### src/rtl/ap_ctrl_pkg.sv
// ap_ctrl_pkg: array mode codes, command opcodes and sequencer states shared by ap_array_seq.
package ap_ctrl_pkg;
   localparam logic [2:0] MODE_IDLE   = 3'd0;
   localparam logic [2:0] MODE_ROW    = 3'd1;
   localparam logic [2:0] MODE_COL    = 3'd2;
   localparam logic [2:0] MODE_COPY_B = 3'd3;
   localparam logic [2:0] MODE_COPY_R = 3'd4;
   localparam logic [2:0] MODE_COPY_A = 3'd5;
   localparam logic [2:0] MODE_RST0   = 3'd6;
   typedef enum logic [2:0] {
      OP_NOP, OP_WR_ROWS, OP_WR_COLS, OP_RD_ROWS, OP_RD_COLS, OP_COPY_A, OP_COPY_B, OP_CLEAR
   } op_e;
   typedef enum logic [2:0] {S_IDLE, S_WRITE, S_READ, S_DRAIN, S_ONESHOT} state_e;
endpackage

### src/rtl/ap_rd_lat_pipe.sv
// ap_rd_lat_pipe: RD_LAT-deep valid/last shift register tracking reads in flight through the array.
module ap_rd_lat_pipe #(
   parameter int RD_LAT = 2
)(
   input  logic clk,
   input  logic rst,
   input  logic flush,
   input  logic in_valid,
   input  logic in_last,
   output logic out_valid,
   output logic out_last
);
   logic [RD_LAT-1:0] v, l;
   always_ff @(posedge clk or posedge rst) begin
      if (rst) begin
         v <= '0;
         l <= '0;
      end else if (flush) begin
         v <= '0;
         l <= '0;
      end else begin
         v <= RD_LAT'({v, in_valid});
         l <= RD_LAT'({l, in_last});
      end
   end
   assign out_valid = v[RD_LAT-1];
   assign out_last  = l[RD_LAT-1];
endmodule

### src/rtl/ap_array_seq.sv
// ap_array_seq: one-command-at-a-time sequencer owning the control inputs of an AP register array.
// Define AP_SEQ_ABORT_EN to add cmd_abort, which cuts a running write or read short.
module ap_array_seq
   import ap_ctrl_pkg::*;
#(
   parameter int DATA_WIDTH     = 4,
   parameter int DATA_DEPTH     = 4,
   parameter int ADDR_WIDTH_CAM = 8,
   parameter int BUS_W          = 4,
   parameter int RD_LAT         = 2
)(
   input  logic                      clk,
   input  logic                      rst,
`ifdef AP_SEQ_ABORT_EN
   input  logic                      cmd_abort,
`endif
   input  logic                      cmd_valid,
   output logic                      cmd_ready,
   input  logic [2:0]                cmd_op,
   input  logic                      wr_valid,
   output logic                      wr_ready,
   input  logic [BUS_W-1:0]          wr_data,
   output logic                      rd_valid,
   output logic                      rd_last,
   output logic [BUS_W-1:0]          rd_data,
   output logic                      busy,
   output logic [2:0]                input_mode,
   output logic                      rstIn,
   output logic [ADDR_WIDTH_CAM-1:0] addr_input_Row,
   output logic [ADDR_WIDTH_CAM-1:0] addr_input_Col,
   output logic [ADDR_WIDTH_CAM-1:0] addr_output_Row,
   output logic [ADDR_WIDTH_CAM-1:0] addr_output_Col,
   output logic [DATA_WIDTH-1:0]     Ip_row,
   output logic [DATA_DEPTH-1:0]     Ip_col,
   input  logic [DATA_WIDTH-1:0]     Q_out_row,
   input  logic [DATA_DEPTH-1:0]     Q_out_col
);
   localparam logic [ADDR_WIDTH_CAM-1:0] ROW_PARK = ADDR_WIDTH_CAM'(DATA_DEPTH + 3);
   localparam logic [ADDR_WIDTH_CAM-1:0] COL_PARK = ADDR_WIDTH_CAM'(DATA_WIDTH + 3);
   state_e                    state;
   op_e                       op;
   logic [ADDR_WIDTH_CAM-1:0] k;
   logic abort, is_row, st_wr, st_rd, st_dr, st_os, wr_fire, at_last, pv, pl;
   op_e  new_op;
`ifdef AP_SEQ_ABORT_EN
   assign abort = cmd_abort;
`else
   assign abort = 1'b0;
`endif
   assign new_op  = op_e'(cmd_op);
   assign is_row  = (op == OP_WR_ROWS) || (op == OP_RD_ROWS);
   assign st_wr   = state == S_WRITE;
   assign st_rd   = state == S_READ;
   assign st_dr   = state == S_DRAIN;
   assign st_os   = state == S_ONESHOT;
   assign wr_fire = st_wr && wr_valid && !abort;
   assign at_last = k == (is_row ? ADDR_WIDTH_CAM'(DATA_DEPTH - 1) : ADDR_WIDTH_CAM'(DATA_WIDTH - 1));
   always_ff @(posedge clk or posedge rst) begin
      if (rst) begin
         state <= S_IDLE;
         op    <= OP_NOP;
         k     <= '0;
      end else begin
         case (state)
            S_IDLE: if (cmd_valid) begin
               op    <= new_op;
               k     <= '0;
               state <= (new_op == OP_WR_ROWS || new_op == OP_WR_COLS) ? S_WRITE :
                        (new_op == OP_RD_ROWS || new_op == OP_RD_COLS) ? S_READ  :
                        (new_op == OP_NOP) ? S_IDLE : S_ONESHOT;
            end
            S_WRITE: if (abort) begin
               state <= S_IDLE;
               k     <= '0;
            end else if (wr_valid) begin
               state <= at_last ? S_IDLE : S_WRITE;
               k     <= at_last ? '0 : k + 1'b1;
            end
            S_READ: begin
               state <= (at_last || abort) ? S_DRAIN : S_READ;
               k     <= (at_last || abort) ? '0 : k + 1'b1;
            end
            // RD_LAT+1 drain cycles so the final return beat lands inside DRAIN
            S_DRAIN: begin
               state <= (k == ADDR_WIDTH_CAM'(RD_LAT)) ? S_IDLE : S_DRAIN;
               k     <= (k == ADDR_WIDTH_CAM'(RD_LAT)) ? '0 : k + 1'b1;
            end
            default: state <= S_IDLE;
         endcase
      end
   end
   assign cmd_ready       = state == S_IDLE;
   assign busy            = state != S_IDLE;
   assign wr_ready        = st_wr;
   assign input_mode      = (st_wr || st_rd || st_dr) ? (is_row ? MODE_ROW : MODE_COL) :
                            st_os ? ((op == OP_COPY_A) ? MODE_COPY_A :
                                     (op == OP_COPY_B) ? MODE_COPY_B : MODE_RST0) : MODE_IDLE;
   assign rstIn           = st_wr ? !wr_fire : st_os ? (op == OP_CLEAR) : 1'b1;
   assign addr_input_Row  = (st_wr && is_row) ? k : '0;
   assign addr_input_Col  = (st_wr && !is_row) ? k : '0;
   assign addr_output_Row = (st_rd && is_row) ? k : ROW_PARK;
   assign addr_output_Col = (st_rd && !is_row) ? k : COL_PARK;
   assign Ip_row          = (st_wr && is_row) ? wr_data[DATA_WIDTH-1:0] : '0;
   assign Ip_col          = (st_wr && !is_row) ? wr_data[DATA_DEPTH-1:0] : '0;
   ap_rd_lat_pipe #(.RD_LAT(RD_LAT)) u_pipe (
      .clk      (clk),
      .rst      (rst),
      .flush    (state == S_IDLE),
      .in_valid (st_rd),
      .in_last  (st_rd && (at_last || abort)),
      .out_valid(pv),
      .out_last (pl)
   );
   always_ff @(posedge clk or posedge rst) begin
      if (rst) begin
         rd_valid <= 1'b0;
         rd_last  <= 1'b0;
         rd_data  <= '0;
      end else begin
         rd_valid <= pv;
         rd_last  <= pl;
         rd_data  <= !pv ? '0 : is_row ? BUS_W'(Q_out_row) : BUS_W'(Q_out_col);
      end
   end
endmodule
### config.mk
export PLATFORM = ihp-sg13g2
export DESIGN_NAME = ap_array_seq
export DESIGN_NICKNAME = d
export VERILOG_FILES = /design/src/rtl/ap_ctrl_pkg.sv /design/src/rtl/ap_rd_lat_pipe.sv /design/src/rtl/ap_array_seq.sv
export SDC_FILE = /design/constraint.sdc
export NUM_CORES = 1
export LEC_CHECK = 0
export BUFFER_PORTS_ARGS = -buffer_cell sg13g2_buf_2
export CELL_PAD_IN_SITES_DETAIL_PLACEMENT = 2
export CELL_PAD_IN_SITES_GLOBAL_PLACEMENT = 2
export CORE_AREA = 18 18 114 117
export CTS_CLUSTER_SIZE = 6
export DETAILED_ROUTE_END_ITERATION = 12
export DIE_AREA = 0 0 132 135
export GPL_TIMING_DRIVEN = 0
export PLACE_DENSITY = 0.93
export SYNTH_ARGS = -nofsm -noshare
export SYNTH_HDL_FRONTEND = slang
export SYNTH_SLANG_ARGS = --single-unit
export TNS_END_PERCENT = 50
### constraint.sdc
create_clock -name clk -period 1.5 [get_ports clk]
set_input_delay 0.375 -clock clk [delete_from_list [all_inputs] [get_ports clk]]
set_output_delay 0.375 -clock clk [all_outputs]
set_load 0.02 [all_outputs]
==> flow_metrics.tcl, run 1 <==
set metrics [dict create \
    fp.dieArea_um2 17800 \
    core_um2 9030 \
    fmax_ghz 0.665 \
    finalNonFillerCells 298 \
    worst-path-buf-inv 4 \
    synth_xor_area_frac 0.0154 \
    cts.sinks 24 \
    final_util 0.459 \
    min_from "u_pipe.l[1]$_DFF_PP0_" \
    syn-cell-area_um2 2830 \
    final_hold_viol_count 0 \
    synth_cell_types 33 \
    cts_tree "built" \
    synth_comb_area_leader "simple AND/OR/NAND/NOR gates" \
    grt_max_degree 9 \
    grt_pass1_vias 1900 \
    ys_ff_latch 24 \
    powerDensity_nw_per_um2 752 \
    grt-busiest-layer "Metal2" \
    portBuffers 71 \
    yosysSeqAreaShare 0.415 \
    crit_top_cell "buf_8" \
    grt_pass1_wl_mm 14.4 \
    die_h_um 135 \
    crit_slowest_cell "dfrbpq_2" \
    synth-simple-area-share 0.348 \
    h-tree-depth 2 \
    place.gp.congestion 0.472 \
    well_tap_count 0 \
    r2r_start "state[2]$_DFFE_PP0P_" \
    drc 0 \
    wire_per_inst_um 32.2 \
    clock_path_buffers 2 \
    cp_top_family "buffers and inverters" \
    slew-limit-headroom 0.860 \
    fin_tns_setup_ns -0.00352 \
    syn-num-nets 201 \
    grtUsagemetal3 0.100 \
    stdcell_area_um2 4150 \
    root_buffer "buf_4" \
    synth.area.mux_share 0.0513 \
    skew_ns 0.00952 \
    hold_buffers 0 \
    fin_crit_sh 1.00 \
    routed_wl_mm 9.60 \
    syn_avg_cell_area_um2 15.6 \
    ios 72 \
    slew_violations 0 \
    crit_required_ns 1.12 \
    max_cap_violations 0 \
    violations "setup timing" \
    crit_start "state[2]$_DFFE_PP0P_" \
    vias 1751 \
    dp.cells 270 \
    first_pass_iters 4 \
    peakVddDrop_mv 5.72 \
    rsz0062_at_grt "true" \
    clk_pin_slew_ns 0.05 \
    critPathMaxStageDelay_ns 0.20 \
    drive_gt1_frac 0.389 \
    critPathMaxFanout 8 \
    start_util 0.314 \
    holdCritPathClass "reg -> reg" \
    start_kind "register" \
    avgViaCountPerCell 5.88 \
    grt_util_all_layers 0.0740 \
    critPathArrivalTime_ns 1.13 \
    layout_min_cycle_time_ns 1.50 \
    worstSkewPairLatency_ns 0.19 \
    num_antenna_cells 0 \
    detailed_place.area_um2 3600 \
    areaGrowthSynthToFinish_pct 46.4 \
    drv_fanout 0 \
    grt.overflow.total 0 \
    fp-row-count 25 \
    use_metal4 0.00601 \
    path_cells "buf_8 -> nand2b_2 -> buf_1 -> nor3_2 -> buf_8 -> and2_1 -> buf_2" \
    cts_buffers 5 \
    first_iter_violations 65 \
    grtUsagemetal2 0.206 \
    yosysWarnings 1 \
    die_w_um 132 \
    criticalPathCategory "reg -> out" \
    cp-end-kind "output port" \
    dp_hpwl_mm 6.61 \
    setup_ws_ns -0.00352 \
    worst_pin_slew_ns 0.350 \
    ant_nets 0 \
    status "complete, but fails checks" \
    leakagePower_nw 331 \
    nNetsFinal 319 \
    ys.flop_type "dfrbpq_1" \
    synth_cells 182 \
    antenna_found_initial 0 \
    synth-compound-area-share 0.101 \
    finalSetupViolations 1 \
]
==> what timing repair did <==
item                                    CTS  global route
setup buffers                            19             7
resized for setup                        24            23
endpoints found under the setup margin   46            45
pin swaps                                 7             7
==> cells in the final DEF (no fill, tap or decap), types with 6 or more instances in the layout <==
cell type	synthesis	final
inv_1	7	6
mux2_1	8	8
buf_8	2	17
nand2_1	7	7
buf_4	3	8
a21oi_1	10	10
nor3_1	8	8
dfrbpq_1	24	19
buf_2	1	67
nand3_1	6	6
o21ai_1	12	12
and2_1	38	35
or3_1	6	6
buf_1	2	31
==> worst paths after layout <==
check	to	slack (ns)	cells after the start
hold / removal	rd_last$_DFF_PP0_	0.20	0
setup reg to reg	k[2]$_DFFE_PP0P_	0.10	15
setup / recovery	addr_output_Col[6]	-0.004	7
hold reg to reg	rd_last$_DFF_PP0_	0.20	0
min in group asynchronous	state[1]$_DFFE_PP0P_	0.44	2
max in group asynchronous	k[7]$_DFFE_PP0P_	0.25	5
==> cell type report <==
cell class / count / area (um^2)
sequential: 24 / 1180
clock buffer: 5 / 72.6
buffer: 7 / 122
multi-input combinational: 142 / 1480
inverter: 7 / 39.9
timing repair buffer: 113 / 1250
fill: 606 / 4880
==> where the power goes <==
group / total, mW / switching, mW / internal, mW
registers: 1.12 / 0.0798 / 1.04
clock network: 0.267 / 0.144 / 0.123
logic: 1.73 / 0.884 / 0.844
==> synth_stat cells (2+ instances only) <==
| master | instances | area [um^2] |
|---|---|---|
| nor2b_1 | 5 | 45.4 |
| a21o_1 | 3 | 38.1 |
| buf_1 | 2 | 14.5 |
| mux2_1 | 8 | 145 |
| nor2_1 | 5 | 36.3 |
| nand4_1 | 4 | 43.5 |
| nand3_1 | 6 | 54.4 |
| buf_8 | 2 | 47.2 |
| nand2b_1 | 6 | 54.4 |
| nand2_2 | 2 | 21.8 |
| nor3_1 | 8 | 72.6 |
| nor2_2 | 4 | 43.5 |
| or3_1 | 6 | 76.2 |
| nor3_2 | 2 | 32.7 |
| or2_1 | 4 | 36.3 |
| xnor2_1 | 2 | 29.0 |
| inv_1 | 7 | 38.1 |
| nand2_1 | 7 | 50.8 |
| a22oi_1 | 3 | 32.5 |
| dfrbpq_1 | 24 | 1180 |
| and2_1 | 38 | 345 |
| o21ai_1 | 12 | 109 |
| buf_4 | 3 | 43.5 |
| a21oi_1 | 10 | 90.7 |
==> flip-flops by register name (all words and copies together), names as in the netlist <==
| register | flops |
|---|---|
| state | 3 |
| rd_valid | 1 |
| op | 3 |
| k | 8 |
| u_pipe.v | 2 |
| u_pipe.l | 2 |
| rd_data | 4 |
| rd_last | 1 |
==> worst register-to-register path: stages (launching register included) <==
cell and delay, ns:
dfrbpq_2 0.20, buf_8 0.08, nand2b_2 0.11, buf_2 0.09, buf_1 0.07, buf_1 0.07
buf_1 0.07, buf_1 0.06, buf_1 0.06, buf_1 0.07, buf_1 0.07, buf_1 0.07
buf_1 0.07, nand3_1 0.08, o21ai_1 0.08, a21oi_1 0.05
==> stage by stage <==
step	setup WS [ns]	power (mW)	hold WS [ns]
floorplan	0.304	1.97	0.184
finish	-0.00352	3.12	0.198
global route	-0.0769	3.31	0.204
CTS	0.00301	2.97	0.201
global placement	0.0564	2.35	0.184
detailed placement	-0.232	2.44	0.189
==> metal layers <==
metal	share of wire	wire, um
Metal2	0.59	5640
Metal3	0.39	3760
Metal4	0.021	205
Metal5	0	0
==> logic make-up (layout without fill, tap and decap cells) <==
family,after synthesis,count (layout)
xor+xnor,3,3
compound gates,29,29
simple gates,102,102
flops,24,24
buf+inv,16,132
mux,8,8
Note: power is estimated with default switching activity, not from simulation.
==> inputs of run 2 (changes only) <==
Settings changed: CORE_AREA 18 18 114 117 to 18 18 117 120, DIE_AREA 0 0 132 135 to 0 0 135 138, PLACE_DENSITY 0.93 to 0.89.
==> run 2 against run 1 <==
  * The flow now finishes without violations
  * Clock skew is 0.0017 ns higher
  * Critical path depth stayed put
  * Register-to-register slack better by 0.14 ns
  * Critical path type unchanged
==> flow_metrics.tcl, run 2 (synthesis gave the netlist of run 1 again) <==
set metrics [dict create \
    routed_wl_mm 9.13 \
    clock_path_buffers 2 \
    criticalPathCategory "reg -> out" \
    status "complete, no violations" \
    path_cells "buf_8 -> nor2_2 -> nand2_2 -> nor2_2 -> buf_8 -> and2_1 -> buf_8" \
    portBuffers 71 \
    dp_hpwl_mm 6.86 \
    fin_tns_setup_ns 0 \
    first_iter_violations 113 \
    metal3_length_mm 3.54 \
    antenna_found_initial 0 \
    start_util 0.293 \
    fill_cells 667 \
    fp-row-count 26 \
    wire_per_inst_um 31.3 \
    r2r_cells 7 \
    start_kind "register" \
    peakVddDrop_mv 5.51 \
    seq_area_um2 1180 \
    num_antenna_cells 0 \
    power.total_mw 3.08 \
    place.gp.congestion 0.485 \
    r2r_start "state[0]$_DFFE_PP0P_" \
    min_from "u_pipe.l[1]$_DFF_PP0_" \
    crit_top_cell "buf_8" \
    critPathArrivalTime_ns 1.11 \
    cp_top_family "simple AND/OR/NAND/NOR gates" \
    ant_nets 0 \
    core_um2 9670 \
    worst-path-buf-inv 3 \
    drive_gt1_frac 0.404 \
    critPathMaxStageDelay_ns 0.20 \
    worstSkewPairLatency_ns 0.20 \
    ios 72 \
    slew_violations 0 \
    route.layer.metal2.wl_mm 5.42 \
    final_cell_mix "buf_2, and2_1, buf_1" \
    avgViaCountPerCell 5.73 \
    fin_crit_sh 0.988 \
    h-tree-depth 2 \
    grt_util_all_layers 0.0637 \
    fp.dieArea_um2 18600 \
    holdCritPathClass "reg -> reg" \
    well_tap_count 0 \
    grt_max_degree 9 \
    holdPathStages 0 \
    worst_pin_slew_ns 0.350 \
    vias 1672 \
    root_buffer "buf_4" \
    r2r_setup_slack_ns 0.24 \
    final_hold_viol_count 0 \
    fin_hold_ws_ns 0.201 \
    max_cap_violations 0 \
    clk_pin_slew_ns 0.05 \
    crit_slowest_cell "dfrbpq_2" \
    die_h_um 138 \
    drc 0 \
    rsz0062_at_grt "true" \
    cts_buffers 5 \
    finalSetupViolations 0 \
    drv_fanout 0 \
    cts.sinks 24 \
    skew_ns 0.0112 \
    fmax_ghz 0.675 \
    worstHoldEndpoint "rd_last$_DFF_PP0_" \
    grt.overflow.total 0 \
    grt_pass1_wl_mm 13.0 \
    top_regs "k x8, rd_data x4" \
    largest_reg_flops 8 \
    final_util 0.427 \
    grt_pass1_vias 1712 \
    layout_min_cycle_time_ns 1.48 \
    first_pass_iters 4 \
    crit_required_ns 1.12 \
    areaGrowthSynthToFinish_pct 45.7 \
    multi_input_area_um2 1500 \
    leakagePower_nw 371 \
    regMostFlops "k" \
    r2r-end "k[4]$_DFFE_PP0P_" \
    slew-limit-headroom 0.860 \
    critPathMaxFanout 8 \
    nNetsFinal 313 \
    route.metal4.wl_um 170 \
    powerDensity_nw_per_um2 747 \
    cp-end-kind "output port" \
    stdcell_area_um2 4130 \
    mostFrequentLayoutCell "buf_2" \
    cts_tree "built" \
    detailed_place.area_um2 3590 \
    die_w_um 135 \
]
-- run 2: cell types whose count changed in the layout (fill, tap and decap cells not counted), moves of 2 or more --
cell	delta
buf_16	-2
nor3_1	-3
nor3_2	+3
buf_2	-3
buf_1	-7
buf_8	+5
-- run 2: worst reg2reg max path: cells and delay by family, from the launching register on --
| kind | cells | stage delay [ns] |
|---|---|---|
| buffers and inverters | 3 | 0.41 |
| flip-flops | 1 | 0.24 |
| multiplexers | 1 | 0.19 |
| AO/OA/AOI/OAI | 3 | 0.28 |
-- run 2: layer usage --
| layer | GRT usage | vias to the layer above | share of wire |
|---|---|---|---|
| Metal1 | - | 864 | - |
| Metal2 | 0.178 | 780 | 0.59 |
| Metal4 | 0 | 0 | 0.019 |
| Metal5 | 0 | - | 0 |
| Metal3 | 0.0866 | 28 | 0.39 |
-- run 2: what timing repair did --
item | 4_1_cts | 5_1_grt
setup buffers | 11 | 10
pin swaps | 6 | 7
cloned | 0 | 0
resized for setup | 29 | 18
setup endpoints to repair | 47 | 40
hold endpoints to repair | 0 | 0
hold buffers | 0 | 0
-- run 2: worst max-delay path by stage --
stage / from / slack (ns) / endpoint / depth (start not counted)
after CTS: state[2]$_DFFE_PP0P_ / 0.006 / addr_input_Col[1] / 7
final: state[1]$_DFFE_PP0P_ / 0.02 / addr_input_Col[1] / 7
after detailed placement: state[1]$_DFFE_PP0P_ / -0.23 / addr_input_Col[1] / 8
after global routing: state[1]$_DFFE_PP0P_ / -0.06 / Ip_col[1] / 7
after floorplan: state[1]$_DFFE_PP0P_ / 0.30 / Ip_row[0] / 5
after global placement: op[0]$_DFFE_PP0P_ / 0.05 / addr_output_Col[3] / 5
-- run 2: where the power goes --
group | internal [mW] | switching [mW]
registers | 1.04 | 0.0832
clock network | 0.123 | 0.142
logic | 0.829 | 0.861
-- run 2: final cells by class --
| type | instances | area share |
|---|---|---|
| timing repair buffer | 108 | 0.299 |
| sequential | 24 | 0.287 |
| inverter | 7 | 0.00967 |
| multi-input combinational | 142 | 0.363 |
| clock buffer | 5 | 0.0176 |
| buffer | 6 | 0.0237 |
-- run 2: stage by stage --
step	setup slack (ns)	std cells
floorplan	0.304	182
global placement	0.0489	253
detailed placement	-0.234	269
CTS	0.00630	282
global route	-0.0582	292
finish	0.0184	292
==> inputs of run 3 (changes only) <==
Settings changed: BUFFER_PORTS_ARGS -buffer_cell sg13g2_buf_2 to -buffer_cell sg13g2_buf_1.
Clock period 1.5 ns to 1.8 ns, I/O delays scaled along.
==> run 3 against run 2 <==
  * Clock power fell by 20%
  * Total power fell by 26%
  * Largest cell class unchanged
  * Combinational power fell by 33%
  * Highest routed layer unchanged
==> flow_metrics.tcl, run 3 (synthesis gave the netlist of run 1 again) <==
set metrics [dict create \
    ios 72 \
    first_iter_violations 88 \
    critPathArrivalTime_ns 1.24 \
    skew_ns 0.00902 \
    top_regs "k x8, rd_data x4" \
    seq_power_share 0.404 \
    antenna_found_initial 0 \
    power.internal_mw 1.46 \
    root_buffer "buf_4" \
    cp-end-kind "output port" \
    critical_path_depth 8 \
    avgViaCountPerCell 5.75 \
    drc 0 \
    fp.dieArea_um2 18600 \
    cts.sinks 24 \
    peakVddDrop_mv 4.54 \
    status "complete, no violations" \
    slew-limit-headroom 0.880 \
    place.gp.congestion 0.484 \
    clock_path_buffers 2 \
    routed_wl_mm 8.20 \
    worst_pin_slew_ns 0.300 \
    switching_share 0.358 \
    h-tree-depth 2 \
    r2r_start "state[1]$_DFFE_PP0P_" \
    holdCritPathClass "reg -> reg" \
    areaGrowthSynthToFinish_pct 29.7 \
    die_w_um 135 \
    fmax_ghz 0.591 \
    pwr-share-comb 0.503 \
    cts_buffers 5 \
    core_um2 9670 \
    power.share.clock 0.093 \
    die_h_um 138 \
    portBuffers 71 \
    wire_per_inst_um 29.3 \
    cts_tree "built" \
    r2r_setup_slack_ns 0.51 \
    vias 1610 \
    fp-row-count 26 \
    layout_min_cycle_time_ns 1.69 \
    num_antenna_cells 0 \
    grt.overflow.total 0 \
    finalSetupViolations 0 \
    mostFrequentLayoutCell "buf_1" \
    regMostFlops "k" \
    grt_pass1_vias 1676 \
    power.switching_mw 0.814 \
    final_cell_mix "buf_1, and2_1, dfrbpq_1" \
    criticalPathCategory "reg -> out" \
    start_util 0.293 \
    worstSkewPairLatency_ns 0.19 \
    crit_required_ns 1.35 \
    r2r-end "k[1]$_DFFE_PP0P_" \
    cp_top_family "buffers and inverters" \
    well_tap_count 0 \
    grt_max_degree 9 \
    leakagePower_nw 388 \
    critPathMaxFanout 8 \
    crit_slowest_cell "dfrbpq_1" \
    critPathMaxStageDelay_ns 0.21 \
    r2r_cells 8 \
    nNetsFinal 301 \
    powerDensity_nw_per_um2 620 \
    path_cells "buf_16 -> buf_2 -> nor2_2 -> nand2_2 -> nor2_2 -> buf_4 -> and2_1 -> buf_2" \
    start_kind "register" \
    grt_util_all_layers 0.0604 \
    slew_violations 0 \
    clk_pin_slew_ns 0.04 \
    fin_crit_sh 0.940 \
    final_util 0.380 \
    max_cap_violations 0 \
    first_pass_iters 4 \
    drv_fanout 0 \
    dp_hpwl_mm 6.74 \
    final_hold_viol_count 0 \
    largest_reg_flops 8 \
    endpoint "addr_input_Col[3]" \
    fin_tns_setup_ns 0 \
    crit_start "state[1]$_DFFE_PP0P_" \
    worst-path-buf-inv 4 \
    ant_nets 0 \
    grt_pass1_wl_mm 12.5 \
    drive_gt1_frac 0.150 \
]
run 3: changes by cell type in the layout (fill, tap and decap cells not counted), sizes merged:
| cell | delta |
|---|---|
| buf | -12 |
run 3: per-stage QoR:
step	hold WS (ns)	cells	total power, mW	area (um^2)	setup slack, ns
after detailed placement	0.189	269	2.00	3460	0.00269
after global routing	0.216	280	2.43	3670	-0.00652
after global placement	0.185	253	1.92	3350	0.252
after floorplan	0.184	182	1.64	2830	0.529
final	0.194	280	2.28	3670	0.107
after CTS	0.196	278	2.26	3610	0.00127
run 3: cell type report:
type,count,area (um^2)
fillers,683,6000
multi-input cells,142,1470
flip-flops and latches,24,1180
repair buffers,93,758
plain buffers,9,160
clock buffers,5,72.6
inverters,7,38.1
run 3: power groups by stage:
stage | clock network, mW | logic (mW) | registers, mW
final | 0.212 | 1.14 | 0.920
after CTS | 0.219 | 1.12 | 0.921
after global routing | 0.241 | 1.26 | 0.929
after floorplan | 0 | 0.720 | 0.925
after global placement | 0 | 0.989 | 0.930
after detailed placement | 0 | 1.07 | 0.930
run 3: timing repair:
| item | in CTS | in global routing |
|---|---|---|
| setup buffers | 4 | 2 |
| cloned | 0 | 0 |
| hold buffers | 0 | 0 |
| resized for setup | 6 | 15 |
| pin swaps | 2 | 4 |
| setup endpoints to repair | 36 | 26 |
run 3: worst register-to-register path, delay by kind of cell, from the launching register on:
family,cells,stage delay [ns]
buffers and inverters,5,0.56
AND/OR/NAND/NOR,1,0.19
flip-flops,1,0.22
AO/OA/AOI/OAI,2,0.21
run 3: worst min path at each step:
stage                               start           endpoint  cells past startpoint
floorplan           u_pipe.l[1]$_DFF_PP0_  rd_last$_DFF_PP0_                      0
global placement    u_pipe.l[1]$_DFF_PP0_  rd_last$_DFF_PP0_                      0
detailed placement  u_pipe.l[1]$_DFF_PP0_  rd_last$_DFF_PP0_                      0
CTS                 u_pipe.l[1]$_DFF_PP0_  rd_last$_DFF_PP0_                      0
global route        u_pipe.l[1]$_DFF_PP0_  rd_last$_DFF_PP0_                      0
finish              u_pipe.l[1]$_DFF_PP0_  rd_last$_DFF_PP0_                      0
run 3: per-layer routing:
layer	wire [um]	global-route usage	share of wire
Metal4	120	0	0.015
Metal2	4830	0.169	0.59
Metal5	0	0	0
Metal3	3240	0.0818	0.40
